==> config.mk <==
export PLATFORM = ihp-sg13g2
export DESIGN_NAME = imem_fetch
export DESIGN_NICKNAME = d
export VERILOG_FILES = /design/src/rtl/imem_fetch_pkg.sv /design/src/rtl/fetch_skid_fifo.sv /design/src/rtl/imem_fetch.sv
export SDC_FILE = /design/constraint.sdc
export NUM_CORES = 2
export LEC_CHECK = 0
export BUFFER_PORTS_ARGS = -buffer_cell sg13g2_buf_2
export CAP_MARGIN = 30
export CORE_MARGIN = 25
export CORE_UTILIZATION = 30
export CTS_CLUSTER_SIZE = 6
export DETAILED_ROUTE_END_ITERATION = 16
export HOLD_SLACK_MARGIN = 0.08
export PLACE_DENSITY = 0.48
export SLEW_MARGIN = 5
export SYNTH_ARGS = -nofsm -noshare
export SYNTH_HDL_FRONTEND = slang
export SYNTH_SLANG_ARGS = --single-unit
==> constraint.sdc <==
create_clock -name clk -period 1.4 [get_ports clk]
set_input_delay 0.14 -clock clk [delete_from_list [all_inputs] [get_ports clk]]
set_output_delay 0.14 -clock clk [all_outputs]
set_load 0.005 [all_outputs]
==> src/rtl/imem_fetch_pkg.sv <==
//------------------------------------------------------------------------------
// imem_fetch_pkg : shared processor definitions (fetch defaults, opcodes)
// Revision: 1.0
//------------------------------------------------------------------------------
`default_nettype none

package imem_fetch_pkg;

  localparam int unsigned IMEM_DATA_W = 16;
  localparam int unsigned IMEM_ADDR_W = 8;
  localparam int unsigned IMEM_DEPTH  = 256;
  localparam logic [IMEM_DATA_W-1:0] IMEM_NOP_WORD = '0;

  localparam int unsigned OPCODE_W = 4;

  // Opcode lives in the top nibble of an instruction word; all-zero decodes as NOP.
  typedef enum logic [OPCODE_W-1:0] {
    OP_NOP  = 4'h0,
    OP_ADD  = 4'h1,
    OP_SUB  = 4'h2,
    OP_AND  = 4'h3,
    OP_OR   = 4'h4,
    OP_XOR  = 4'h5,
    OP_LDI  = 4'h6,
    OP_LD   = 4'h7,
    OP_ST   = 4'h8,
    OP_JMP  = 4'h9,
    OP_BEQ  = 4'hA,
    OP_BNE  = 4'hB,
    OP_CALL = 4'hC,
    OP_RET  = 4'hD,
    OP_IO   = 4'hE,
    OP_HALT = 4'hF
  } opcode_e;

  function automatic opcode_e decode_opcode(input logic [IMEM_DATA_W-1:0] word);
    return opcode_e'(word[IMEM_DATA_W-1 -: OPCODE_W]);
  endfunction

endpackage

`default_nettype wire

==> src/rtl/fetch_skid_fifo.sv <==
//------------------------------------------------------------------------------
// fetch_skid_fifo : 2-entry response queue (head + tail) with flush
// Revision: 1.0
//------------------------------------------------------------------------------
`default_nettype none

module fetch_skid_fifo
  import imem_fetch_pkg::*;
#(
  parameter int unsigned         DATA_W   = IMEM_DATA_W,
  parameter int unsigned         ADDR_W   = IMEM_ADDR_W,
  parameter logic [DATA_W-1:0]   NOP_WORD = DATA_W'(IMEM_NOP_WORD)
) (
  input  logic              clk,
  input  logic              rst,
  input  logic              push_i,
  input  logic [DATA_W-1:0] push_data_i,
  input  logic [ADDR_W-1:0] push_addr_i,
  input  logic              pop_i,
  input  logic              flush_i,
  output logic [1:0]        count_o,
  output logic              valid_o,
  output logic [DATA_W-1:0] head_data_o,
  output logic [ADDR_W-1:0] head_addr_o
);

  logic [1:0]        count_q,     count_d;
  logic [DATA_W-1:0] head_data_q, head_data_d;
  logic [ADDR_W-1:0] head_addr_q, head_addr_d;
  logic [DATA_W-1:0] tail_data_q, tail_data_d;
  logic [ADDR_W-1:0] tail_addr_q, tail_addr_d;
  logic              do_pop;

  always_comb begin
    count_d     = count_q;
    head_data_d = head_data_q;
    head_addr_d = head_addr_q;
    tail_data_d = tail_data_q;
    tail_addr_d = tail_addr_q;
    do_pop      = pop_i && (count_q != 2'd0) && !flush_i;

    if (flush_i) begin
      // Flush wins over pop; a same-cycle push survives as the only entry.
      count_d = push_i ? 2'd1 : 2'd0;
      if (push_i) begin
        head_data_d = push_data_i;
        head_addr_d = push_addr_i;
      end
    end else begin
      unique case ({push_i, do_pop})
        2'b10: begin
          if (count_q == 2'd0) begin
            head_data_d = push_data_i;
            head_addr_d = push_addr_i;
          end else if (count_q == 2'd1) begin
            tail_data_d = push_data_i;
            tail_addr_d = push_addr_i;
          end
          if (count_q != 2'd2) begin
            count_d = count_q + 2'd1;
          end
        end
        2'b01: begin
          head_data_d = tail_data_q;
          head_addr_d = tail_addr_q;
          count_d     = count_q - 2'd1;
        end
        2'b11: begin
          if (count_q == 2'd1) begin
            head_data_d = push_data_i;
            head_addr_d = push_addr_i;
          end else begin
            head_data_d = tail_data_q;
            head_addr_d = tail_addr_q;
            tail_data_d = push_data_i;
            tail_addr_d = push_addr_i;
          end
        end
        default: begin
        end
      endcase
    end
  end

  always_ff @(posedge clk or posedge rst) begin
    if (rst) begin
      count_q     <= 2'd0;
      head_data_q <= NOP_WORD;
      head_addr_q <= '0;
      tail_data_q <= NOP_WORD;
      tail_addr_q <= '0;
    end else begin
      count_q     <= count_d;
      head_data_q <= head_data_d;
      head_addr_q <= head_addr_d;
      tail_data_q <= tail_data_d;
      tail_addr_q <= tail_addr_d;
    end
  end

  assign count_o     = count_q;
  assign valid_o     = (count_q != 2'd0);
  assign head_data_o = head_data_q;
  assign head_addr_o = head_addr_q;

endmodule

`default_nettype wire

==> src/rtl/imem_fetch.sv <==
//------------------------------------------------------------------------------
// imem_fetch : loadable instruction memory with 1-cycle fetch and response queue
// Revision: 1.0
//------------------------------------------------------------------------------
`default_nettype none

module imem_fetch
  import imem_fetch_pkg::*;
#(
  parameter int unsigned       DATA_W   = IMEM_DATA_W,
  parameter int unsigned       ADDR_W   = IMEM_ADDR_W,
  parameter int unsigned       DEPTH    = IMEM_DEPTH,
  parameter logic [DATA_W-1:0] NOP_WORD = DATA_W'(IMEM_NOP_WORD)
) (
  input  logic              clk,
  input  logic              rst,
  input  logic              req_valid,
  input  logic [ADDR_W-1:0] req_addr,
  output logic              req_ready,
  output logic              rsp_valid,
  output logic [DATA_W-1:0] rsp_data,
  output logic [ADDR_W-1:0] rsp_addr,
  input  logic              rsp_ready,
  input  logic              flush,
  input  logic              ld_en,
  input  logic [ADDR_W-1:0] ld_addr,
  input  logic [DATA_W-1:0] ld_data
);

  localparam int unsigned       IDX_W     = (DEPTH > 1) ? $clog2(DEPTH) : 1;
  localparam logic [ADDR_W:0]   DEPTH_CMP = (ADDR_W+1)'(DEPTH);

  // Storage is deliberately outside the reset domain; it powers up as NOP.
  logic [DATA_W-1:0] mem_q [DEPTH] = '{default: NOP_WORD};

  logic              ld_hit;
  logic              req_in_range;
  logic              accept;
  logic              pop;
  logic [DATA_W-1:0] rd_word;
  logic [1:0]        count;

  assign ld_hit       = ld_en && ({1'b0, ld_addr} < DEPTH_CMP);
  assign req_in_range = ({1'b0, req_addr} < DEPTH_CMP);
  assign rd_word      = req_in_range ? mem_q[req_addr[IDX_W-1:0]] : NOP_WORD;

  // Loads and fetches never share an edge, so a fetch always sees completed writes.
  assign req_ready = !ld_en && ((count != 2'd2) || flush);
  assign accept    = req_valid && req_ready;
  assign pop       = rsp_valid && rsp_ready;

  always_ff @(posedge clk) begin
    if (ld_hit) begin
      mem_q[ld_addr[IDX_W-1:0]] <= ld_data;
    end
  end

  fetch_skid_fifo #(
    .DATA_W   (DATA_W),
    .ADDR_W   (ADDR_W),
    .NOP_WORD (NOP_WORD)
  ) u_fifo (
    .clk         (clk),
    .rst         (rst),
    .push_i      (accept),
    .push_data_i (rd_word),
    .push_addr_i (req_addr),
    .pop_i       (pop),
    .flush_i     (flush),
    .count_o     (count),
    .valid_o     (rsp_valid),
    .head_data_o (rsp_data),
    .head_addr_o (rsp_addr)
  );

endmodule

`default_nettype wire

Yosys cells after proc, flatten, opt, wreduce, memory -nomap -nowiden
Memories as Yosys holds them, arrays and structs flattened.
Index checks and enable logic that the tools add are counted.
{ "totals": {"regBits": 50, "ramBits": 4096, "in_bits": 38, "out_inout_bits": 26, "elab_cells": 57, "mem_count": 1} }
{ "op_classes": {"add_sub_neg": 2, "n_eq_ne": 10, "n_mux": 22, "n_bitwise": 1, "reduce_logical": 16} }
{ "mem_list": {"columns": ["memory", "words", "width", "rd", "rd_clocked_by_memory_dff", "wr", "line", "text"], "rows": [
  ["mem_q", 256, 16, 1, 0, 1, "imem_fetch.sv:34", "logic [DATA_W-1:0] mem_q [DEPTH] = '{default: NOP_WORD};"]
]} }
{ "ops": {"columns": ["operator", "n"], "rows": [
  ["16-bit 2-to-1 mux", 6],
  ["8-bit 2-to-1 mux", 6],
  ["16-bit one-hot mux with 3 select lines", 1],
  ["16-bit one-hot mux with 2 select lines", 1],
  ["8-bit one-hot mux with 3 select lines", 1],
  ["8-bit one-hot mux with 2 select lines", 1],
  ["2-bit != test, second input constant", 3],
  ["3-bit by 2-bit != test with 1-bit output, second input constant", 2],
  ["1-bit logical AND", 5],
  ["2-bit by 1-bit equality test with 1-bit output, second input constant", 2],
  ["2-bit equality test, second input constant", 2],
  ["2-bit 2-to-1 mux", 2],
  ["2-bit one-hot mux with 2 select lines", 1],
  ["4-bit AND reduction", 1],
  ["2-bit nonzero test", 2],
  ["4-bit nonzero test", 1],
  ["1-bit 2-to-1 mux", 3],
  ["3-bit AND reduction", 1],
  ["3-bit nonzero test", 1],
  ["2-bit by 1-bit adder with 2-bit output, second input constant", 1],
  ["1-bit zero test", 2],
  ["2-bit zero test", 1],
  ["2-bit by 1-bit != test with 1-bit output, second input constant", 1],
  ["2-bit AND reduction", 1],
  ["3 further kinds", 3]
]} }

Logic depth before layout (Yosys ltp)
{ "depth": {"ltp_word": 7, "mapped_depth": 13, "depth_no_buf": 8} }

Hierarchy
From an unflattened synthesis, not the netlist that was laid out.
{ "unflattened": {"hier_cells": 12551, "hier_area_um2": 359054.5} }
{ "modules_own_cells": {"columns": ["mod", "n_inst", "cells_per_inst", "area_each_um2"], "rows": [
  ["imem_fetch", 1, 12347, 354968.7],
  ["fetch_skid_fifo", 1, 204, 4085.8]
]} }

Worst setup path after synthesis
OpenSTA, ideal clock, no wires.
{ "synth_timing": {"path_type": "input to register", "start": "in req_addr[2]", "end": "reg u_fifo.head_data_q[11], in the netlist u_fifo.head_data_o[11]", "t_arrival_ns": 1.346, "t_required_ns": 1.275, "path_slack_ns": -0.070, "stages": 11, "path_buffers": 5, "cell_sequence": "buf_16 -> buf_16 -> buf_16 -> buf_16 -> buf_16 -> mux4_1 -> mux4_1 -> a22oi_1 -> nand4_1 -> o21ai_1 -> o21ai_1"} }
{ "synth_between": {"elab_chain_cells": 4} }
{ "synth_rtl": {"columns": ["item", "line", "text"], "rows": [
  ["from (decl)", "imem_fetch.sv:18", "input logic [ADDR_W-1:0] req_addr,"],
  ["memory read 256 x 16 bit *", null, null],
  ["16-bit 2-to-1 mux, on equally long branches", "fetch_skid_fifo.sv:69, fetch_skid_fifo.sv:52", null],
  ["16-bit one-hot mux with 3 select lines", "fetch_skid_fifo.sv:50", "unique case ({push_i, do_pop})"],
  ["16-bit 2-to-1 mux *", "fetch_skid_fifo.sv:42", "if (flush_i) begin"],
  ["to (signal assigned)", "fetch_skid_fifo.sv:94", "head_data_q <= head_data_d;"],
  ["to (decl)", "fetch_skid_fifo.sv:28", "logic [DATA_W-1:0] head_data_q, head_data_d;"]
]} }
Every way passes the cells marked *; elsewhere a longest branch is shown, timed or not. The select of a mux whose other input is x is not followed.
A chain may end at the register's enable or synchronous reset.

Worst setup path after layout
{ "layout_timing": {"start": "in req_addr[7]", "end": "reg u_fifo.tail_data_q[14]"} }
{ "layout_between": {"elab_chain_cells": 4} }
{ "layout_rtl": {"columns": ["item", "line", "text"], "rows": [
  ["memory read 256 x 16 bit *", null, null],
  ["16-bit 2-to-1 mux", null, null],
  ["16-bit 2-to-1 mux", "fetch_skid_fifo.sv:52", "if (count_q == 2'd0) begin"],
  ["16-bit one-hot mux with 2 select lines *", "fetch_skid_fifo.sv:50", null],
  ["to (signal assigned)", "fetch_skid_fifo.sv:96", "tail_data_q <= tail_data_d;"],
  ["to (decl)", "fetch_skid_fifo.sv:30", "logic [DATA_W-1:0] tail_data_q, tail_data_d;"]
]} }
Marks and branches as above.

==> qor_table.md <==
| Metric | Value | Unit |
|---|---|---|
| Placed Cells incl. Taps | 21300 | - |
| Metal2 Wirelength | 508000 | µm |
| Most area-hungry cell type in the Yosys netlist | sg13g2_dfrbpq_1 | - |
| Via Count | 129000 | - |
| Area of the core | 1190000 | µm² |
| Leakage dissipation | 48100 | nW |
| Worst hold path endpoint | u_fifo.tail_addr_q[4] | - |
| Number of nets with antenna violations after detailed routing | 0 | - |
| Flip-flop and latch count after synthesis | 4146 | - |
| CP bufs+invs | 8 | - |
| Kind of end point of the critical path | flip-flop | - |
| Cell depth of the worst flop-to-flop path | 11 | - |
| Worst hold path startpoint | u_fifo.tail_addr_q[4] | - |
| Power density normalized to cell area | 690 | nW/µm² |
| Worst min-delay path category | reg2reg | - |
| Critical Setup Path Class | in2reg | - |
| Timing-limited maximum frequency | 417 | MHz |
| Commonest register cell after synthesis | sg13g2_dfrbpq_1 | - |
| Num CTS Buffers | 889 | - |
| Mean routed wirelength per cell | 45.6 | µm |
| Worst reg2reg endpoint | u_fifo.tail_data_q[11] | - |
| Clk sink count | 4146 | - |
| Relative slew slack | 68.6 | % |
| Clock skew | 0.0368 | ns |
| Signal arrival time at the worst endpoint | 2.85 | ns |
| Max stage delay cell, worst path | sg13g2_dlygate4sd3_1 | - |
| Max-slew violation total from the final report | 0 | - |
| Final critical-path required period | 2.40 | ns |
| Final RePlAce weighted congestion | 0.510 | - |
| Number of instances in the synthesized netlist | 12800 | - |
| Core Util, Final | 40.9 | % |
| Post-placement setup slack | -1.75 | ns |
| Area share of the leading cell type in the synthesized netlist | 56.6 | % |
| Outcome | finished, violations left | - |
| Number of warnings reported in the yosys synthesis log | 1 | - |
| Cell Chain, Critical Path | buf_2 > buf_16 > dlygate4sd3_1 > inv_2 > nor2_1 > buf_8 > buf_2 > a221oi_1 > buf_4 > a221oi_1 > nor4_2 > buf_1 > mux2_1 | - |
| Floorplan die width | 1140 | µm |
| Violated checks | fanout limit, setup timing | - |
| Delay-heaviest family, CP | buffers and inverters | - |
| PnR Total Power | 336 | mW |
| Worst Hold Depth | 2 | - |
| Most common cell after layout, fill and taps aside | sg13g2_mux2_1 | - |
| Element type at the critical path start | primary input | - |
| Proportion of synthesized chip area in sequential cells | 56.6 | % |
| Count of maximum capacitance violations | 0 | - |
| Cell chosen for the clock root | sg13g2_buf_16 | - |
| Detail Route Metal3 WL | 485000 | µm |
| Synth Area per Inst | 28.0 | µm² |
| Post-route cell area | 486000 | µm² |
| I/O Pins | 64 | - |
| Count of buffers from port buffering | 63 | - |
| Critical R2R Launch | mem_q[238][11] | - |
| RSZ-0062 raised after global routing | yes | - |
| Slack of the worst reg-to-reg path | -0.85 | ns |
| Req. time, crit path | 1.86 | ns |
| Final-layout worst hold slack | 0.282 | ns |
| Ratio of cells with drive above 1 in the final layout | 15.9 | % |
| Wire length of the first global-routing pass | 1370000 | µm |
| Pins over their fanout limit | 6 | - |
| Skew-Pair Late Insertion Delay | 0.61 | ns |
| Area delta synth->final | 35.5 | % |
| Chip height | 1140 | µm |
| Initial Utilization | 30.2 | % |
| Final critical-path setup slack | -0.995 | ns |
| Highest-count cells in the layout ignoring fill and taps | sg13g2_mux2_1, sg13g2_dfrbpq_1, sg13g2_tiehi | - |
| Remaining Overflow, GRT | 0 | - |
| Detailed-routing iteration count for the pre-antenna-repair pass | 5 | - |
| Post-route clock period utilization | 171 | % |
| Final non-filler cell total | 22400 | - |
| Largest net degree at the start of global routing | 17 | - |
| Placed wire-length estimate | 801000 | µm |
| Number of remaining DRC errors | 0 | - |
| Crit-path max cell delay | 0.60 | ns |
| Metal4 Routed Length | 24200 | µm |
| Setup-failing EPs final | 2002 | - |
| Overall Global Routing Usage | 9.80 | % |
| Critical Path Fanout Max | 5 | - |
| Actual transition at the worst max-transition pin | 0.788 | ns |
| Reg clk slew, reported paths | 0.02 | ns |
| Synth top area cells | sg13g2_dfrbpq_1, sg13g2_mux2_1, sg13g2_mux4_1 | - |
| Total number of H-tree levels | 7 | - |
| Tap cell instance count | 0 | - |
| Number of DRC markers in iteration 0 | 6569 | - |
| CTS tree | done | - |
| Number of placement rows | 288 | - |
| Area enclosed by the die boundary | 1310000 | µm² |
| Antenna violations before repair | 67 | - |
| Vias per std cell | 5.79 | - |
| Total negative slack for setup checks | -104.31 | ns |
| Detailed Route WL | 1020000 | µm |
| Max VDD drop | 25.2 | mV |
| Cell area reported after detailed placement | 442000 | µm² |
| Number of library cell types mapped by synthesis | 39 | - |
| Final net count | 22300 | - |
| Mapped Area | 359000 | µm² |
| Vias in the first global route | 142000 | - |
| CTS Buffer Depth | 5 | - |
| Final count of hold timing violations | 0 | - |
-- worst min-delay path: stages (launching register included) --
cell and delay, ns:
sg13g2_dfrbpq_1 0.17, sg13g2_nand2_1 0.03, sg13g2_o21ai_1 0.04
-- Yosys cell counts (25+ instances only) --
library cell,n
sg13g2_nand2b_1,169
sg13g2_nor3_1,30
sg13g2_a221oi_1,111
sg13g2_nor2_1,375
sg13g2_buf_16,94
sg13g2_mux4_1,1019
sg13g2_nand2_1,257
sg13g2_and2_1,39
sg13g2_nand3_1,73
sg13g2_nor2b_1,34
sg13g2_buf_8,227
sg13g2_nand4_1,26
sg13g2_buf_4,438
sg13g2_mux2_1,4336
sg13g2_inv_1,27
sg13g2_a22oi_1,131
sg13g2_a21oi_1,104
sg13g2_or2_1,25
sg13g2_o21ai_1,266
sg13g2_dfrbpq_1,4146
sg13g2_buf_2,250
sg13g2_buf_1,525
sg13g2_a21o_1,33
-- cell type report --
class,count,area [µm²]
clock inverter,2,12.7
multi-input combinational,7096,134000
antenna,11,59.9
tie,4096,29700
sequential,4146,203000
clock buffer,942,42700
fill,68700,704000
inverter,33,207
timing repair buffer,6030,76600
-- timing repair --
item                                     CTS  global route
hold buffers                              50             3
endpoints found under the setup margin    58           454
endpoints found under the hold margin   2674            73
pin swaps                                 71            36
resized for setup                        124            54
setup buffers                             28            13
-- metal layers --
layer   GRT usage [%]  share of wire [%]  vias to the layer above
Metal4          0.284                2.4                       93
Metal2           22.0                 50                    61000
Metal3           17.2                 48                     1831
Metal5         0.0568               0.23                        -
Metal1              -                  -                    66500
-- state kept, by name (all words and copies together) (netlist names) --
signal and cells:
mem_q 4096, u_fifo.head_data_o 16, u_fifo.tail_data_q 16, u_fifo.head_addr_o 8
u_fifo.tail_addr_q 8, u_fifo.count_o 2
-- worst max path at each step --
stage | startpoint | endpoint | depth (start not counted)
detailed placement | req_addr[2] | u_fifo.head_data_o[0] | 13
finish | req_addr[7] | u_fifo.tail_data_q[14] | 13
global route | mem_q[238][11] | u_fifo.tail_data_q[11] | 11
global placement | req_addr[1] | u_fifo.tail_data_q[11] | 16
CTS | mem_q[110][14] | u_fifo.tail_data_q[14] | 9
floorplan | req_addr[2] | u_fifo.tail_data_q[11] | 11
-- power breakdown --
group          internal [mW]  switching [mW]  total (mW)
Combinational           11.9            10.9        22.8
Sequential               169            2.24         171
Clock                   97.6            44.1         142
Total                    278            57.2         336
-- kinds of logic after synthesis --
kind of cell	Yosys count	synth area share, %
muxes	5355	32.8
DFF	4146	56.6
buffers and inverters	1567	6.20
AOI/OAI and AO/OA	647	1.91
xor gates and xnor gates	3	0.0121
other	1	0.00202
and+or+nand+nor	1091	2.51
Note: power is estimated with default switching activity, not from simulation.
